**src/rtl/spi_counter_tx.sv**
```systemverilog
// Counter-to-SPI streamer: free-running tick divider, run/stop up/down counter,
// and a sender that bursts a coherent snapshot of the count through a byte SPI master.
module spi_counter_tx #(
    parameter int unsigned CNT_WIDTH      = 16,
    parameter int unsigned CLK_HZ         = 100_000_000,
    parameter int unsigned TICK_HZ        = 100,
    parameter int unsigned MSB_FIRST      = 1,
    parameter int unsigned SEND_ON_CHANGE = 0
) (
    input  logic                 clk,
    input  logic                 reset,
    input  logic                 run_toggle,
    input  logic                 clear,
    input  logic                 dir,
    input  logic                 ready,
    input  logic                 done,
    output logic [7:0]           tx_data,
    output logic                 start,
    output logic                 ss,
    output logic [CNT_WIDTH-1:0] count,
    output logic                 running,
    output logic                 busy
);
    localparam int unsigned NBYTES = CNT_WIDTH / 8;
    localparam int unsigned DIV    = CLK_HZ / TICK_HZ;
    localparam int unsigned DIV_W  = (DIV > 1) ? $clog2(DIV) : 1;
    localparam int unsigned IDX_W  = (NBYTES > 1) ? $clog2(NBYTES) : 1;
    localparam int unsigned SH_W   = IDX_W + 3;

    if ((CNT_WIDTH % 8) != 0 || CNT_WIDTH < 8 || CNT_WIDTH > 64 || DIV < 2) begin : g_bad_param
        $error("spi_counter_tx: illegal parameterisation");
    end

    // ---------------- tick divider ----------------
    logic [DIV_W-1:0] div_cnt;
    logic             tick;

    always_ff @(posedge clk or posedge reset) begin
        if (reset) begin
            div_cnt <= '0;
            tick    <= 1'b0;
        end else begin
            tick    <= (div_cnt == DIV_W'(DIV - 1));
            div_cnt <= (div_cnt == DIV_W'(DIV - 1)) ? '0 : div_cnt + DIV_W'(1);
        end
    end

    // ---------------- counter FSM ----------------
    typedef enum logic {
        C_STOP = 1'b0,
        C_RUN  = 1'b1
    } cnt_state_t;

    cnt_state_t           cnt_state, cnt_state_next;
    logic [CNT_WIDTH-1:0] count_next;

    always_ff @(posedge clk or posedge reset) begin
        if (reset) cnt_state <= C_STOP;
        else       cnt_state <= cnt_state_next;
    end

    always_comb begin
        cnt_state_next = cnt_state;
        if (run_toggle) cnt_state_next = (cnt_state == C_RUN) ? C_STOP : C_RUN;
    end

    // Tick uses the pre-toggle state; clear wins over a tick.
    always_comb begin
        count_next = count;
        if (clear) begin
            count_next = '0;
        end else if (tick && cnt_state == C_RUN) begin
            count_next = dir ? count - CNT_WIDTH'(1) : count + CNT_WIDTH'(1);
        end
    end

    always_ff @(posedge clk or posedge reset) begin
        if (reset) begin
            count   <= '0;
            running <= 1'b0;
        end else begin
            count   <= count_next;
            running <= (cnt_state_next == C_RUN);
        end
    end

    // ---------------- sender FSM ----------------
    typedef enum logic [2:0] {
        S_IDLE   = 3'd0,
        S_LATCH  = 3'd1,
        S_SEND   = 3'd2,
        S_WAIT   = 3'd3,
        S_FINISH = 3'd4
    } snd_state_t;

    snd_state_t           snd_state, snd_state_next;
    logic [CNT_WIDTH-1:0] snap, last_sent, src;
    logic [IDX_W-1:0]     idx, idx_next, sel;
    logic [SH_W-1:0]      shamt;
    logic [7:0]           tx_next;
    logic                 start_next, ss_next, busy_next;
    logic                 last_byte, want_send;

    assign last_byte = (idx == IDX_W'(NBYTES - 1));
    assign want_send = ready && (SEND_ON_CHANGE == 0 || count != last_sent);

    always_ff @(posedge clk or posedge reset) begin
        if (reset) snd_state <= S_IDLE;
        else       snd_state <= snd_state_next;
    end

    always_comb begin
        snd_state_next = snd_state;
        case (snd_state)
            S_IDLE:   if (want_send) snd_state_next = S_LATCH;
            S_LATCH:  snd_state_next = S_SEND;
            S_SEND:   snd_state_next = S_WAIT;
            S_WAIT:   if (done) snd_state_next = last_byte ? S_FINISH : S_SEND;
            S_FINISH: snd_state_next = S_IDLE;
            default:  snd_state_next = S_IDLE;
        endcase
    end

    // Outputs are computed from the upcoming state so they register together with it;
    // on the LATCH->SEND edge the byte comes straight from count, which is what snap captures.
    always_comb begin
        idx_next   = idx;
        start_next = 1'b0;
        tx_next    = tx_data;
        busy_next  = (snd_state != S_IDLE);
        src        = (snd_state == S_LATCH) ? count : snap;
        case (snd_state)
            S_LATCH: idx_next = '0;
            S_WAIT:  if (done && !last_byte) idx_next = idx + IDX_W'(1);
            default: ;
        endcase
        sel   = (MSB_FIRST != 0) ? IDX_W'(NBYTES - 1) - idx_next : idx_next;
        shamt = {sel, 3'b000};
        if (snd_state_next == S_SEND) begin
            start_next = 1'b1;
            tx_next    = 8'(src >> shamt);
        end
        ss_next = !(snd_state_next inside {S_SEND, S_WAIT, S_FINISH});
    end

    always_ff @(posedge clk or posedge reset) begin
        if (reset) begin
            snap      <= '0;
            last_sent <= '0;
            idx       <= '0;
            tx_data   <= '0;
            start     <= 1'b0;
            ss        <= 1'b1;
            busy      <= 1'b0;
        end else begin
            if (snd_state == S_LATCH) begin
                snap      <= count;
                last_sent <= count;
            end
            idx     <= idx_next;
            tx_data <= tx_next;
            start   <= start_next;
            ss      <= ss_next;
            busy    <= busy_next;
        end
    end

endmodule

```
**config.mk**
```make
export PLATFORM = asap7
export DESIGN_NAME = spi_counter_tx
export DESIGN_NICKNAME = d
export VERILOG_FILES = /design/src/rtl/spi_counter_tx.sv
export SDC_FILE = /design/constraint.sdc
export NUM_CORES = 1
export LEC_CHECK = 0
export BUFFER_PORTS_ARGS = -buffer_cell BUFx2_ASAP7_75t_R
export CAP_MARGIN = 20
export CELL_PAD_IN_SITES_DETAIL_PLACEMENT = 0
export CELL_PAD_IN_SITES_GLOBAL_PLACEMENT = 1
export CORE_MARGIN = 1.5
export CORE_UTILIZATION = 50
export CORNER = TC
export CTS_BUF_LIST = BUFx8_ASAP7_75t_R
export CTS_CLUSTER_SIZE = 24
export DETAILED_ROUTE_END_ITERATION = 8
export PLACE_DENSITY = 0.87
export SLEW_MARGIN = 20
export SYNTH_ARGS = -nofsm -noshare
export SYNTH_HDL_FRONTEND = slang
export SYNTH_SLANG_ARGS = --single-unit
export TNS_END_PERCENT = 30
```
**constraint.sdc**
```tcl
# times in ps, capacitances in fF
create_clock -name clk -period 530 [get_ports clk]
set_input_delay 106 -clock clk [delete_from_list [all_inputs] [get_ports clk]]
set_output_delay 106 -clock clk [all_outputs]
set_load 5 [all_outputs]
```
==> impl_metrics.py <==
metrics = {
    "place": {
        "place_congestion": 0.549,
        "io_buffers": 34,
        "dp_hpwl_um": 764,
        "dpl.cell_count": 555,
        "pre_cts_ws_ps": 69.4,
    },
    "clock_tree": {
        "clk_latency_ps": 53,
        "cts_buffers": 9,
        "cts_setup_buffers": 0,
        "clkTransAtPathRegs_ps": 16,
        "max-clock-path-buffers": 2,
        "cts-hold-fix-buffers": 0,
        "cts_resized": 0,
        "h-tree-depth": 3,
        "root_buffer": "BUFx8",
        "clock_sinks": 69,
        "cts_tree": "built",
    },
    "final_layout": {
        "areaGrowthSynthToFinish_pct": 13.8,
        "diodes": 0,
        "final_core_util_pct": 58.6,
        "drive_gt1_share_pct": 24.9,
        "finalNonFillerCells": 571,
        "fin_nets": 496,
    },
    "setup_path": {
        "cp-end-kind": "register",
        "r2r_cells": 6,
        "startpoint": "dir",
        "worstPathCellList": "BUFx2, INVx1, FAx1, INVx1, OR4x1, AOI22x1, AOI211x1, OR3x1, AOI22x1",
        "rr_startpoint": "div_cnt[0]",
        "start_kind": "input pin",
        "critPathSlowestCell": "FAx1",
        "cp.required_ps": 561,
        "reg2reg_slack_ps": 149,
        "critPathKind": "input pin to register",
        "reg2reg_to": "div_cnt[17]",
        "slowest_delay_ps": 52,
        "crit_fanout": 22,
        "crit_arrival_ps": 437,
    },
    "timing": {
        "worst_pin_slew_ps": 196,
        "rsz0062_at_grt": "false",
        "slew_headroom_pct": 38.8,
        "skew_ps": 2.96,
        "tns_ps": 0,
        "finalWorstSetupSlack_ps": 125,
        "setup_viol": 0,
        "fmax_mhz": 2470,
        "finalCritPeriodShare_pct": 76.5,
        "final_hold_viol_count": 0,
        "period_minus_slack_ps": 405,
        "slew_violations": 0,
    },
    "grt": {
        "grt_use_m2_pct": 15.8,
        "grt_pass1_wl_um": 1780,
        "use_m3_pct": 14.4,
        "track_usage_pct": 6.98,
        "grt-ovfl-total": 0,
        "gr-max-usage-layer": "M2",
        "grt_pass1_vias": 3653,
        "grtUsagem4_pct": 2.03,
        "grt_max_degree": 43,
    },
    "routing": {
        "drt_iter0_markers": 82,
        "drc": 0,
        "wirelength_um": 1050,
        "antenna_left": 0,
        "vias": 3869,
        "dr.pass1.iters": 3,
        "viasPerCell": 6.78,
        "wl_per_cell_um": 1.84,
    },
    "floorplanning": {
        "rows": 39,
        "start_util_pct": 51.5,
        "dieHeight_um": 13.8,
        "die_w_um": 13.8,
        "num_io_pins": 35,
        "core_sq_um": 113,
        "die_area_sq_um": 190,
    },
    "job": {
        "maxCapViolations": 0,
    },
    "power": {
        "cellPowerDensity_mw_per_mm2": 8020,
        "power_leakage_nw": 46.5,
        "ir_drop_v": 0.00568,
    },
    "synthesis": {
        "synth_cell_types": 34,
        "synth_common_cells": "69 x DFFASRHQNx1, 54 x INVx1, 26 x AOI21x1, 26 x BUFx2, 23 x AO21x1",
        "synth_warnings": 1,
        "syn_area_sq_um": 58.2,
        "ys_seq_area_share_pct": 44.9,
        "synth_cells": 401,
        "synth_top_area_share_pct": 44.9,
        "synth_most_common_cell": "DFFASRHQNx1",
        "syn_area_per_cell_sq_um": 0.145,
        "synth_flop_cell": "DFFASRHQNx1",
        "synth_seq_cells": 69,
        "async_reset_ff_share_pct": 100,
        "synthTopCellsByArea": "DFFASRHQNx1 45%, AOI21x1 5.2%, INVx1 4.1%",
        "netlist.top_cell.by_area": "DFFASRHQNx1",
    },
    "outcome": {
        "outcome": "finished, final reports clean",
    },
    "min_path": {
        "hp-start": "snap[3]",
        "whs_path_depth": 1,
        "hp-class": "register to register",
        "hold_path_end": "snap[3]",
    },
}
[per-layer routing]
layer	wire [um]	up-vias
M7	0	-
M6	0	0
M5	23	0
M4	78	32
M3	546	168
M2	402	2188
M1	-	1481
[worst max-delay path, delay by kind of cell]
family | cells | cell delay [ps]
AOI/OAI and AO/OA | 3 | 80
adders and majority gates | 1 | 52
buffers and inverters | 3 | 113
and+or+nand+nor | 2 | 82
[metrics by stage]
step,hold slack (ps),power [W],instance area [sq um]
floorplan,54.5,0.000378,61.2
global placement,56.3,0.000403,64.1
detailed placement,56.5,0.000406,64.1
CTS,56.4,0.000534,66.3
global route,58.5,0.000553,66.3
finish,56.5,0.000531,66.3
[worst max path at each step]
stage	end	slack, ps	depth (start not counted)
2_1_floorplan	count[8]	79	10
3_3_place_gp	count[14]	79	9
3_5_place_dp	count[14]	69	9
4_1_cts	count[14]	128	9
5_1_grt	count[14]	112	9
6_report	count[14]	125	9
[cell type report]
class                   instances  area, sq um
flip-flops and latches         69         26.2
inverters                      54         2.38
clock buffers                  10         1.75
clock inverters                 6        0.467
well taps                      78         2.27
multi-input cells             249         27.6
fillers                       665         46.9
repair buffers                 36         2.65
tie cells                      69         3.02
[placed cells by master (no fill, tap or decap), drive strengths merged, types with 3 or more instances in the layout]
cell / instances
AND2: 16
AND3: 17
AND4: 22
AO21: 23
AO31: 3
AO32: 3
AOI21: 26
AOI211: 4
AOI22: 3
BUF: 46
DFFASRHQN: 69
INV: 60
NAND2: 15
NAND3: 3
NOR2: 17
NOR3: 3
OA21: 8
OA211: 15
OAI21: 12
OR2: 7
OR3: 12
OR4: 7
OR5: 6
TIEHI: 69
XNOR2: 6
XOR2: 13
[flip-flops by register name, indices dropped and copies added, names as in the netlist]
name / count
start: 1
tx_data: 8
div_cnt: 20
ss: 1
snap: 16
idx: 1
tick: 1
running: 1
busy: 1
count: 16
snd_state: 3
[where the power goes]
group	switching [W]	total [W]	internal, W	leakage (nW)
logic	0.000119	0.000199	0.0000801	32.4
clock network	0.0000603	0.000129	0.0000686	2.90
registers	0.0000282	0.000203	0.000175	11.2
[logic make-up after synthesis]
| family | count (synthesis) | share of synthesized area, % |
|---|---|---|
| adders and majority gates | 1 | 0.351 |
| and+or+nand+nor | 127 | 21.1 |
| buffers and inverters | 82 | 7.61 |
| xor gates and xnor gates | 19 | 5.23 |
| AOI/OAI and AO/OA | 102 | 20.8 |
| DFF | 69 | 44.9 |
| other | 1 | 0.0751 |
(Power assumes the default switching activity.)
